## config.mk

```make
export PLATFORM = asap7
export DESIGN_NAME = uart_transmitter
export DESIGN_NICKNAME = d
export VERILOG_FILES = /design/src/rtl/uart_pkg.sv /design/src/rtl/uart_transmitter_baud_controller.sv /design/src/rtl/uart_transmitter.sv
export SDC_FILE = /design/constraint.sdc
export NUM_CORES = 1
export LEC_CHECK = 0
export ABC_AREA = 1
export BUFFER_PORTS_ARGS = -buffer_cell BUFx2_ASAP7_75t_R
export CELL_PAD_IN_SITES_DETAIL_PLACEMENT = 0
export CELL_PAD_IN_SITES_GLOBAL_PLACEMENT = 1
export CORE_MARGIN = 2.5
export CORE_UTILIZATION = 50
export CORNER = BC
export DETAILED_ROUTE_END_ITERATION = 10
export GPL_TIMING_DRIVEN = 1
export PLACE_DENSITY = 0.93
export SKIP_LAST_GASP = 1
export SLEW_MARGIN = 20
export SYNTH_ARGS = -nofsm -noshare
export SYNTH_HDL_FRONTEND = slang
export SYNTH_SLANG_ARGS = --single-unit
```

## constraint.sdc

```tcl
# times in ps, capacitances in fF
create_clock -name clk -period 370 [get_ports clk]
set_clock_uncertainty 20 [all_clocks]
set_input_delay 74 -clock clk [delete_from_list [all_inputs] [get_ports clk]]
set_output_delay 74 -clock clk [all_outputs]
set_load 0.5 [all_outputs]
```

## src/rtl/uart_pkg.sv

```systemverilog
// Shared UART definitions: FSM state encoding, 16x oversampling factor and baud divisor table.
// Pure constants and elaboration-time helpers; no timing or flow-control behaviour of its own.
package uart_pkg;

   localparam int unsigned OVERSAMPLE     = 16;
   localparam int unsigned DEFAULT_CLK_HZ = 50_000_000;

   localparam logic [2:0] IDLE   = 3'd0;
   localparam logic [2:0] START  = 3'd1;
   localparam logic [2:0] DATA   = 3'd2;
   localparam logic [2:0] PARITY = 3'd3;
   localparam logic [2:0] STOP   = 3'd4;

   localparam int unsigned BAUD_TABLE [8] = '{300, 1200, 4800, 9600, 19200, 38400, 57600, 115200};
   localparam int unsigned DIV_TABLE  [8] = '{10417, 2604, 651, 326, 163, 81, 54, 27};

   // The table is exact for the default clock; other clocks get the nearest rounded divisor.
   function automatic int unsigned baud_div(input logic [2:0] code, input int unsigned clk_hz);
      if (clk_hz == DEFAULT_CLK_HZ)
         return DIV_TABLE[code];
      return (clk_hz + (OVERSAMPLE * BAUD_TABLE[code]) / 2) / (OVERSAMPLE * BAUD_TABLE[code]);
   endfunction

endpackage

```

## src/rtl/uart_transmitter_baud_controller.sv

```systemverilog
// 16x-baud tick generator: one-clk sample_ENABLE every DIV clocks; restart clears the divider.
// Tick is combinational from the counter; no backpressure, free-running between restarts.
module baud_controller
   import uart_pkg::*;
#(
   parameter int unsigned CLK_HZ = DEFAULT_CLK_HZ
) (
   input  logic       clk,
   input  logic       reset,
   input  logic [2:0] baud_select,
   input  logic       restart,
   output logic       sample_ENABLE
);

   localparam int unsigned CW = $clog2(baud_div(3'd0, CLK_HZ) + 1);

   localparam logic [CW-1:0] DIV_M1 [8] = '{
      CW'(baud_div(3'd0, CLK_HZ) - 1), CW'(baud_div(3'd1, CLK_HZ) - 1),
      CW'(baud_div(3'd2, CLK_HZ) - 1), CW'(baud_div(3'd3, CLK_HZ) - 1),
      CW'(baud_div(3'd4, CLK_HZ) - 1), CW'(baud_div(3'd5, CLK_HZ) - 1),
      CW'(baud_div(3'd6, CLK_HZ) - 1), CW'(baud_div(3'd7, CLK_HZ) - 1)
   };

   logic [CW-1:0] cnt;
   logic          wrap;

   assign wrap          = (cnt == DIV_M1[baud_select]);
   assign sample_ENABLE = !restart && wrap;

   always_ff @(posedge clk or negedge reset) begin
      if (!reset)
         cnt <= '0;
      else if (restart || wrap)
         cnt <= '0;
      else
         cnt <= cnt + CW'(1);
   end

endmodule

```

## src/rtl/uart_transmitter.sv

```systemverilog
// UART 8N1 transmitter (8E1 when UART_TX_PARITY_EN is defined); TxD/Tx_BUSY change one clk after an accepted write.
// Writes while busy or disabled are dropped (no queueing); the driver must wait for Tx_BUSY low.
module uart_transmitter
   import uart_pkg::*;
#(
   parameter int unsigned CLK_HZ = DEFAULT_CLK_HZ
) (
   input  logic       clk,
   input  logic       reset,
   input  logic       Tx_EN,
   input  logic       Tx_WR,
   input  logic [7:0] Tx_DATA,
   input  logic [2:0] baud_select,
   output logic       TxD,
   output logic       Tx_BUSY
);

   logic [2:0] state;
   logic [3:0] tick_cnt;
   logic [2:0] bit_cnt;
   logic [7:0] data_q;
   logic [2:0] baud_q;
`ifdef UART_TX_PARITY_EN
   logic       parity_q;
`endif
   logic       accept;
   logic       tick;
   logic       bit_end;

   assign accept  = Tx_WR && Tx_EN && !Tx_BUSY;
   assign bit_end = tick && (tick_cnt == 4'(OVERSAMPLE - 1));

   // Restarting on accept makes the start bit a full 16*DIV clocks regardless of divider phase.
   baud_controller #(.CLK_HZ(CLK_HZ)) u_baud (
      .clk           (clk),
      .reset         (reset),
      .baud_select   (baud_q),
      .restart       (accept),
      .sample_ENABLE (tick)
   );

   always_ff @(posedge clk or negedge reset) begin
      if (!reset) begin
         state    <= IDLE;
         TxD      <= 1'b1;
         Tx_BUSY  <= 1'b0;
         tick_cnt <= '0;
         bit_cnt  <= '0;
         data_q   <= '0;
         baud_q   <= '0;
`ifdef UART_TX_PARITY_EN
         parity_q <= 1'b0;
`endif
      end else begin
         if (state != IDLE && tick)
            tick_cnt <= tick_cnt + 4'd1;
         case (state)
            IDLE: if (accept) begin
               state    <= START;
               TxD      <= 1'b0;
               Tx_BUSY  <= 1'b1;
               data_q   <= Tx_DATA;
               baud_q   <= baud_select;
               tick_cnt <= '0;
               bit_cnt  <= '0;
`ifdef UART_TX_PARITY_EN
               parity_q <= ^Tx_DATA;
`endif
            end
            START: if (bit_end) begin
               state <= DATA;
               TxD   <= data_q[0];
            end
            DATA: if (bit_end) begin
               if (bit_cnt == 3'd7) begin
`ifdef UART_TX_PARITY_EN
                  state <= PARITY;
                  TxD   <= parity_q;
`else
                  state <= STOP;
                  TxD   <= 1'b1;
`endif
               end else begin
                  bit_cnt <= bit_cnt + 3'd1;
                  data_q  <= {1'b0, data_q[7:1]};
                  TxD     <= data_q[1];
               end
            end
            PARITY: if (bit_end) begin
               state <= STOP;
               TxD   <= 1'b1;
            end
            STOP: if (bit_end) begin
               state   <= IDLE;
               Tx_BUSY <= 1'b0;
            end
            default: begin
               state   <= IDLE;
               TxD     <= 1'b1;
               Tx_BUSY <= 1'b0;
            end
         endcase
      end
   end

endmodule

```

==> results.json, run 1 <==
{
  "outcome": "finished clean",
  "hold_viol": 0,
  "wl_um": 821,
  "drv_slew": 0,
  "path_class": "register to register",
  "synthDistinctLibCells": 32,
  "maxCapViolations": 0,
  "drive_gt1_share_pct": 19.6,
  "io_buffers": 16,
  "crit_path_start_kind": "register",
  "dieArea_um2": 222,
  "num_antenna_cells": 0,
  "drc": 0,
  "post-synth-top-count-cell": "NAND2x1",
  "die_h_um": 14.9,
  "hold_slack_ps": 20.9,
  "avgSynthCellArea_um2": 0.126,
  "grt_pass1_wl_mm": 1.38,
  "cp_cell_sequence": "INVx4, NAND2x2, NAND2x1, NOR2x1, NOR2x1, NAND3x1, NOR2x2, INVx2, NOR3x2, NOR2x2, NOR2x2, NAND2x1, NAND2x1",
  "rsz0062_at_grt": "false",
  "fmaxAchievable_ghz": 3.00,
  "place.gp.congestion": 0.597,
  "clockRootBuffer": "BUFx2",
  "cts_tree": "built",
  "synth_top_area_share_pct": 28.5,
  "cts-resized-gates": 0,
  "synth_cells": 390,
  "grt_pass1_vias": 2915,
  "grt_usage_pct": 4.62,
  "ios": 17,
  "min_path_type": "register to register",
  "worst_pin_slew_ps": 125,
  "clock_sinks": 37,
  "finish.utilization_pct": 57.6,
  "gr-total-overflow": 0,
  "slew_headroom_pct": 61.0,
  "p_per_area_nw_per_um2": 22300,
  "cts_htree_levels": 2,
  "yosysSeqAreaShare_pct": 28.5,
  "grt_max_degree": 38,
  "async_reset_ff_share_pct": 100,
  "avgRoutedWirePerCell_um": 1.60,
  "slowest_stage": "DFFASRHQNx1",
  "drt_pre_antenna_iters": 3,
  "area_growth_syn_to_layout_pct": 8.90,
  "clkTransAtPathRegs_ps": 29,
  "fp.coreArea_um2": 92.9,
  "yosysTopAreaCell": "DFFASRHQNx1",
  "worstSetupEndpointType": "register",
  "synth_ff_type": "DFFASRHQNx1",
  "route.vias.total": 3136,
  "yosys-top-cells-count": "78 x NAND2x1, 55 x INVx1, 42 x NOR2x1",
  "fin_area_um2": 53.5,
  "fin_nets": 457,
  "clock_latency_ps": 41,
  "timing.final.crit_share_pct": 90.2,
  "crit_path_max_incr_delay_ps": 79,
  "ys_warn_count": 1,
  "hold_buffers": 0,
  "min_period_ps": 334,
  "worstPathRequired_ps": 378,
  "placed_cell_area_um2": 52.9,
  "ys_ff_latch": 37,
  "p_leak_nw": 28.5,
  "setup_viol": 0,
  "via_per_inst": 6.11,
  "antenna_left": 0,
  "cts_post_setup_buffers_inserted": 0,
  "peakVddDrop_mv": 5.35,
  "yosys-top-cells-area": "DFFASRHQNx1 29%, NAND2x1 14%, NOR2x1 7.5%",
  "die_w_um": 14.9,
  "rows": 35,
  "initial_core_util_pct": 52.9,
  "worstPathArrival_ps": 342,
  "cts_buffer_depth": 2,
  "tns_ps": 0,
  "syn_area_um2": 49.2,
  "cts_buffers": 5,
  "dp_hpwl_um": 676,
  "dr.first_iter.drc_count": 63,
  "cp_max_fo": 11
}
report_power, final:
part	switching, mW	internal (mW)
combinational	0.547	0.318
sequential	0.0601	0.186
clock	0.0595	0.0243
routing by layer:
metal  GRT usage [%]  vias up  wire (um)
M1                 -     1286          -
M2              11.2     1714        352
M3              8.63      118        381
M4              1.39       18         66
M5              1.19        0         21
M6                 0        0          0
M7                 0        -          0
registers in the layout (all words and copies together), names as in the netlist:
signal and flops:
data_q 8, Tx_BUSY 1, tick_cnt 4, bit_cnt 3, baud_q 3, u_baud.cnt 14
state 3, TxD 1
critical path, delay by kind of cell, from the launching register on:
family	cells	cell delay, ps
flops	1	79
simple gates	11	180
buf+inv	2	34
layout by cell type, fill, tap and decap left out, types with 2 or more instances in the layout:
| cell type | count |
|---|---|
| BUFx3 | 5 |
| OR4x1 | 2 |
| NOR3x1 | 4 |
| OAI21x1 | 29 |
| NOR2x1 | 42 |
| INVx4 | 2 |
| NAND2x1 | 78 |
| OA21x2 | 3 |
| DFFASRHQNx1 | 37 |
| NAND2x2 | 7 |
| INVx2 | 3 |
| AOI21x1 | 16 |
| AND2x2 | 11 |
| BUFx2 | 21 |
| AND3x1 | 19 |
| INVx1 | 55 |
| NOR2x2 | 7 |
| AO21x1 | 15 |
| XOR2x2 | 10 |
| AND3x4 | 9 |
| INVx3 | 2 |
| NAND3x1 | 20 |
| TIEHIx1 | 37 |
kinds of logic after synthesis:
family          count (synthesis)  share of synthesized area, %
simple gates                  204                          44.6
flops                          37                          28.5
compound gates                 64                          14.3
other cells                     1                        0.0890
xor+xnor                       11                          3.59
buf+inv                        73                          8.87
final timing paths:
check | cells after the start | startpoint | slack (ps) | end
worst min-delay path | 1 | data_q[7] | 21 | data_q[7]
worst max register to register | 13 | baud_q[2] | 36 | data_q[6]
min in group asynchronous | 1 | reset | 28 | data_q[2]
worst min register to register | 1 | data_q[7] | 21 | data_q[7]
max in group asynchronous | 1 | reset | 250 | TxD
worst max-delay path | 13 | baud_q[2] | 36 | data_q[6]
stage by stage:
| stage | cells | setup WS [ps] | power [mW] |
|---|---|---|---|
| floorplan | 426 | 89.3 | 1.07 |
| global placement | 505 | 46.3 | 1.11 |
| detailed placement | 505 | 41.5 | 1.11 |
| CTS | 513 | 37.6 | 1.20 |
| global route | 513 | 21.5 | 1.25 |
| finish | 513 | 36.2 | 1.20 |
cell type report:
class	instances	area (um^2)
fillers	535	39.3
repair buffers	22	1.75
tie cells	37	1.62
flip-flops and latches	37	14.0
multi-input cells	279	30.7
well taps	70	2.04
clock inverters	3	0.262
inverters	60	2.74
clock buffers	5	0.365
No activity file was read; power rests on OpenSTA's default activity.
==> run 2: changes to the inputs <==
--- a/config.mk
+++ b/config.mk
@@ -10,11 +10,11 @@
 export CELL_PAD_IN_SITES_DETAIL_PLACEMENT = 0
 export CELL_PAD_IN_SITES_GLOBAL_PLACEMENT = 1
 export CORE_MARGIN = 2.5
-export CORE_UTILIZATION = 50
+export CORE_UTILIZATION = 45
 export CORNER = BC
 export DETAILED_ROUTE_END_ITERATION = 10
 export GPL_TIMING_DRIVEN = 1
-export PLACE_DENSITY = 0.93
+export PLACE_DENSITY = 0.86
 export SKIP_LAST_GASP = 1
 export SLEW_MARGIN = 20
 export SYNTH_ARGS = -nofsm -noshare
==> run 2 against run 1 <==
Compared with the run above: critical path depth stayed put; combinational power hardly changed; cell count is 0.39% higher.
==> results.json, run 2 (synthesis results as in run 1) <==
{
  "outcome": "finished clean",
  "regMostFlops": "u_baud.cnt",
  "setup_viol": 0,
  "tns_ps": 0,
  "wl_um": 841,
  "clock_sinks": 37,
  "cts_tree": "built",
  "die_h_um": 15.5,
  "fin_nets": 455,
  "worstPathRequired_ps": 378,
  "area_growth_syn_to_layout_pct": 8.99,
  "drv_slew": 0,
  "clockRootBuffer": "BUFx2",
  "grt_pass1_vias": 2955,
  "top_regs": "u_baud.cnt (14), data_q (8), tick_cnt (4)",
  "min_path_type": "register to register",
  "drive_gt1_share_pct": 19.3,
  "maxCapViolations": 0,
  "gr-total-overflow": 0,
  "rsz0062_at_grt": "false",
  "final_common_cell": "NAND2x1",
  "grt_max_degree": 38,
  "dr.first_iter.drc_count": 37,
  "worstPathArrival_ps": 341,
  "power_mw": 1.20,
  "fp.coreArea_um2": 104,
  "min_period_ps": 333,
  "fmaxAchievable_ghz": 3.00,
  "hold_viol": 0,
  "path_class": "register to register",
  "dp.cells": 507,
  "cts_buffer_depth": 2,
  "p_leak_nw": 28.4,
  "final_cell_mix": "78 x NAND2x1, 55 x INVx1, 42 x NOR2x1",
  "clkTransAtPathRegs_ps": 30,
  "via_per_inst": 6.10,
  "ios": 17,
  "cts_buffers": 5,
  "initial_core_util_pct": 47.5,
  "drc": 0,
  "num_antenna_cells": 0,
  "clock_latency_ps": 42,
  "dp_hpwl_um": 676,
  "antenna_left": 0,
  "hold_slack_ps": 21.8,
  "avgRoutedWirePerCell_um": 1.63,
  "worstSetupEndpointType": "register",
  "peakVddDrop_mv": 8.28,
  "route.vias.total": 3142,
  "rows": 37,
  "cp_max_fo": 11,
  "drt_pre_antenna_iters": 4,
  "dieArea_um2": 239,
  "p_per_area_nw_per_um2": 22400,
  "slew_headroom_pct": 58.0,
  "place.gp.congestion": 0.573,
  "cts-resized-gates": 0,
  "cts_htree_levels": 2,
  "fin_cells": 515,
  "cts_post_setup_buffers_inserted": 0,
  "io_buffers": 16,
  "hold_buffers": 0,
  "grt_pass1_wl_mm": 1.40,
  "timing.final.crit_share_pct": 90.0,
  "worst_pin_slew_ps": 135,
  "die_w_um": 15.5,
  "crit_path_start_kind": "register",
  "largest_reg_flops": 14,
  "grt_usage_pct": 4.37
}
## run 2: changes by cell type in the layout (fill, tap and decap cells not counted), sizes merged
cell and change:
BUF -1, INV -1
## run 2: final timing paths
check / from / to / slack, ps / cells past startpoint
hold reg to reg: data_q[7] / data_q[7] / 22 / 1
min in group asynchronous: reset / data_q[4] / 27 / 1
setup reg to reg: baud_q[0] / bit_cnt[1] / 37 / 13
max in group asynchronous: reset / TxD / 243 / 1
setup / recovery: baud_q[0] / bit_cnt[1] / 37 / 13
hold / removal: data_q[7] / data_q[7] / 22 / 1
## run 2: per-layer routing
layer / track usage, % / vias up / wire (um)
M1: - / 1282 / -
M2: 10.4 / 1732 / 361
M3: 8.31 / 110 / 404
M4: 1.41 / 18 / 58
M5: 1.14 / 0 / 18
M6: 0 / 0 / 0
M7: 0 / - / 0
## run 2: area by class of cell
class | instances | area [um^2]
clock buffer | 6 | 0.598
multi-input combinational | 279 | 30.7
sequential | 37 | 14.0
timing repair buffer | 20 | 1.52
fill | 550 | 50.0
clock inverter | 2 | 0.190
tap | 74 | 2.16
inverter | 60 | 2.74
tie | 37 | 1.62
## run 2: metrics by stage
step / setup slack [ps] / util [%] / instance area (um^2)
after CTS: 39.9 / 51.7 / 53.6
after floorplan: 89.3 / - / 50.7
final: 36.9 / 51.7 / 53.6
after global placement: 45.7 / 51.0 / 52.8
after global routing: 24.1 / 51.7 / 53.6
after detailed placement: 43.4 / 51.0 / 52.8
## run 2: worst max-delay path, stage by stage (launching register included)
cell         delay [ps]
DFFASRHQNx1          68
INVx1                29
NAND2x2              20
NAND2x1              16
NOR2x1               14
NOR2x1               17
NAND3x1              13
NOR2x2               15
INVx2                10
NOR3x2               13
NOR2x2               25
NOR2x2               35
NAND2x1              12
NAND2x1              10
## run 2: power by group
group          switching, mW  total [mW]  leakage, nW  internal [mW]
registers             0.0481       0.234         3.98          0.186
clock network         0.0578      0.0986        0.593         0.0408
logic                  0.556       0.866         23.9          0.310
total                  0.662        1.20         28.4          0.537
==> run 3: changes to the inputs <==
--- a/config.mk
+++ b/config.mk
@@ -7,14 +7,12 @@
 export LEC_CHECK = 0
 export ABC_AREA = 1
 export BUFFER_PORTS_ARGS = -buffer_cell BUFx2_ASAP7_75t_R
-export CELL_PAD_IN_SITES_DETAIL_PLACEMENT = 0
-export CELL_PAD_IN_SITES_GLOBAL_PLACEMENT = 1
 export CORE_MARGIN = 2.5
 export CORE_UTILIZATION = 45
 export CORNER = BC
 export DETAILED_ROUTE_END_ITERATION = 10
 export GPL_TIMING_DRIVEN = 1
-export PLACE_DENSITY = 0.86
+export PLACE_DENSITY = 0.74
 export SKIP_LAST_GASP = 1
 export SLEW_MARGIN = 20
 export SYNTH_ARGS = -nofsm -noshare
==> run 3 against run 2 <==
Compared with the run above: combinational power shrank 1%; global-route usage is essentially flat; wire length shrank 1.7%; setup slack lost 2.8 ps; die area is the same; first-iteration DRC count grew 27%; total power shrank 0.56%; worst hold slack lost 0.85 ps.
==> results.json, run 3 (synthesis results as in run 1) <==
{
  "outcome": "finished clean",
  "tns_ps": 0,
  "avgRoutedWirePerCell_um": 1.60,
  "rows": 37,
  "die_w_um": 15.5,
  "peakVddDrop_mv": 6.76,
  "r2r_cells": 12,
  "dieArea_um2": 239,
  "top_usage_layer": "M2",
  "rr_endpoint": "data_q[7]",
  "gr-total-overflow": 0,
  "crit_path_start_kind": "register",
  "use_m2_pct": 9.80,
  "final_common_cell": "NAND2x1",
  "cts_tree": "built",
  "via_per_inst": 6.02,
  "top_regs": "u_baud.cnt (14), data_q (8), tick_cnt (4)",
  "hold_buffers": 0,
  "setup_viol": 0,
  "clock_latency_ps": 43,
  "cts_post_setup_buffers_inserted": 0,
  "slew_headroom_pct": 57.9,
  "io_buffers": 16,
  "reg2reg_from": "baud_q[2]",
  "worstPathArrival_ps": 345,
  "fp.coreArea_um2": 104,
  "grt_pass1_vias": 3028,
  "die_h_um": 15.5,
  "drc": 0,
  "crit_path_max_incr_delay_ps": 80,
  "p_per_area_nw_per_um2": 22200,
  "drv_slew": 0,
  "worstPathRequired_ps": 379,
  "hold_end": "data_q[7]",
  "final_cell_mix": "78 x NAND2x1, 55 x INVx1, 42 x NOR2x1",
  "worst_pin_slew_ps": 135,
  "route.vias.total": 3110,
  "min_path_type": "register to register",
  "initial_core_util_pct": 47.5,
  "rsz0062_at_grt": "false",
  "p_leak_nw": 28.5,
  "grt_pass1_wl_mm": 1.40,
  "grt_use_m4_pct": 0.825,
  "num_antenna_cells": 0,
  "drive_gt1_share_pct": 19.6,
  "reg2reg_slack_ps": 34,
  "drt_pre_antenna_iters": 3,
  "path_class": "register to register",
  "grt_max_degree": 38,
  "cp_max_fo": 11,
  "dr.first_iter.drc_count": 47,
  "cp_cell_sequence": "INVx4, NAND2x2, AOI21x1, INVx1, NAND2x1, NAND3x1, NOR2x2, INVx2, NOR3x2, NOR2x2, NOR2x2, OAI21x1",
  "hold_viol": 0,
  "place.gp.congestion": 0.555,
  "clock_sinks": 37,
  "power_mw": 1.19,
  "crit_top_cell": "NOR2x2",
  "regMostFlops": "u_baud.cnt",
  "slowest_stage": "DFFASRHQNx1",
  "timing.final.crit_share_pct": 90.8,
  "min_period_ps": 336,
  "dp_hpwl_um": 682,
  "wl_um": 827,
  "cts_htree_levels": 2,
  "worstHoldStart": "data_q[7]",
  "maxCapViolations": 0,
  "grt_util_m3_pct": 8.57,
  "cts_buffers": 5,
  "cts_buffer_depth": 2,
  "antenna_left": 0,
  "min_delay_path_depth": 1,
  "area_growth_syn_to_layout_pct": 9.07,
  "clkTransAtPathRegs_ps": 33,
  "ios": 17,
  "largest_reg_flops": 14,
  "worstSetupEndpointType": "register",
  "grt_usage_pct": 4.33,
  "fmaxAchievable_ghz": 2.98,
  "cts-resized-gates": 0,
  "clockRootBuffer": "BUFx2",
  "fin_nets": 457
}
run 3: cell count changes in the layout (fill, tap and decap cells not counted), sizes merged:
cell  previous run  this run
BUF             26        27
INV             62        63
run 3: stage by stage:
stage	cells	hold WS [ps]	setup slack [ps]	instance area, um^2	util (%)
finish	517	21.0	34.2	53.6	51.8
global route	517	19.5	20.0	53.6	51.8
CTS	517	20.6	36.8	53.6	51.8
detailed placement	509	19.8	38.4	53.0	51.1
global placement	509	19.7	45.0	53.0	51.1
floorplan	426	18.2	89.3	50.7	-
run 3: worst max-delay path by stage:
stage	startpoint	end	slack, ps
6_report	baud_q[2]	data_q[7]	34
2_1_floorplan	u_baud.cnt[2]	u_baud.cnt[13]	89
5_1_grt	baud_q[2]	data_q[7]	20
3_3_place_gp	baud_q[2]	data_q[4]	45
4_1_cts	baud_q[2]	data_q[7]	37
3_5_place_dp	baud_q[2]	data_q[3]	38
run 3: worst max-delay path, delay by kind of cell, from the launching register on:
family,cells,cell delay [ps]
AND/OR/NAND/NOR,7,141
buffers and inverters,3,49
AO/OA/AOI/OAI,2,27
flip-flops,1,80
run 3: metal layers:
layer / wire, um / vias to the layer above
M6: 0 / 0
M4: 37 / 17
M3: 415 / 78
M1: - / 1286
M5: 32 / 0
M7: 0 / -
M2: 342 / 1729
run 3: area by class of cell:
class	instances	area [um^2]
clock buffers	5	0.365
clock inverters	3	0.292
fillers	524	50.0
inverters	60	2.74
multi-input cells	279	30.7
flip-flops and latches	37	14.0
well taps	74	2.16
tie cells	37	1.62
repair buffers	22	1.69
run 3: report_power, final:
group          switching, mW  leakage, nW  internal [mW]
combinational          0.539         24.0          0.316
sequential            0.0642         3.98          0.186
clock                 0.0616        0.446         0.0251
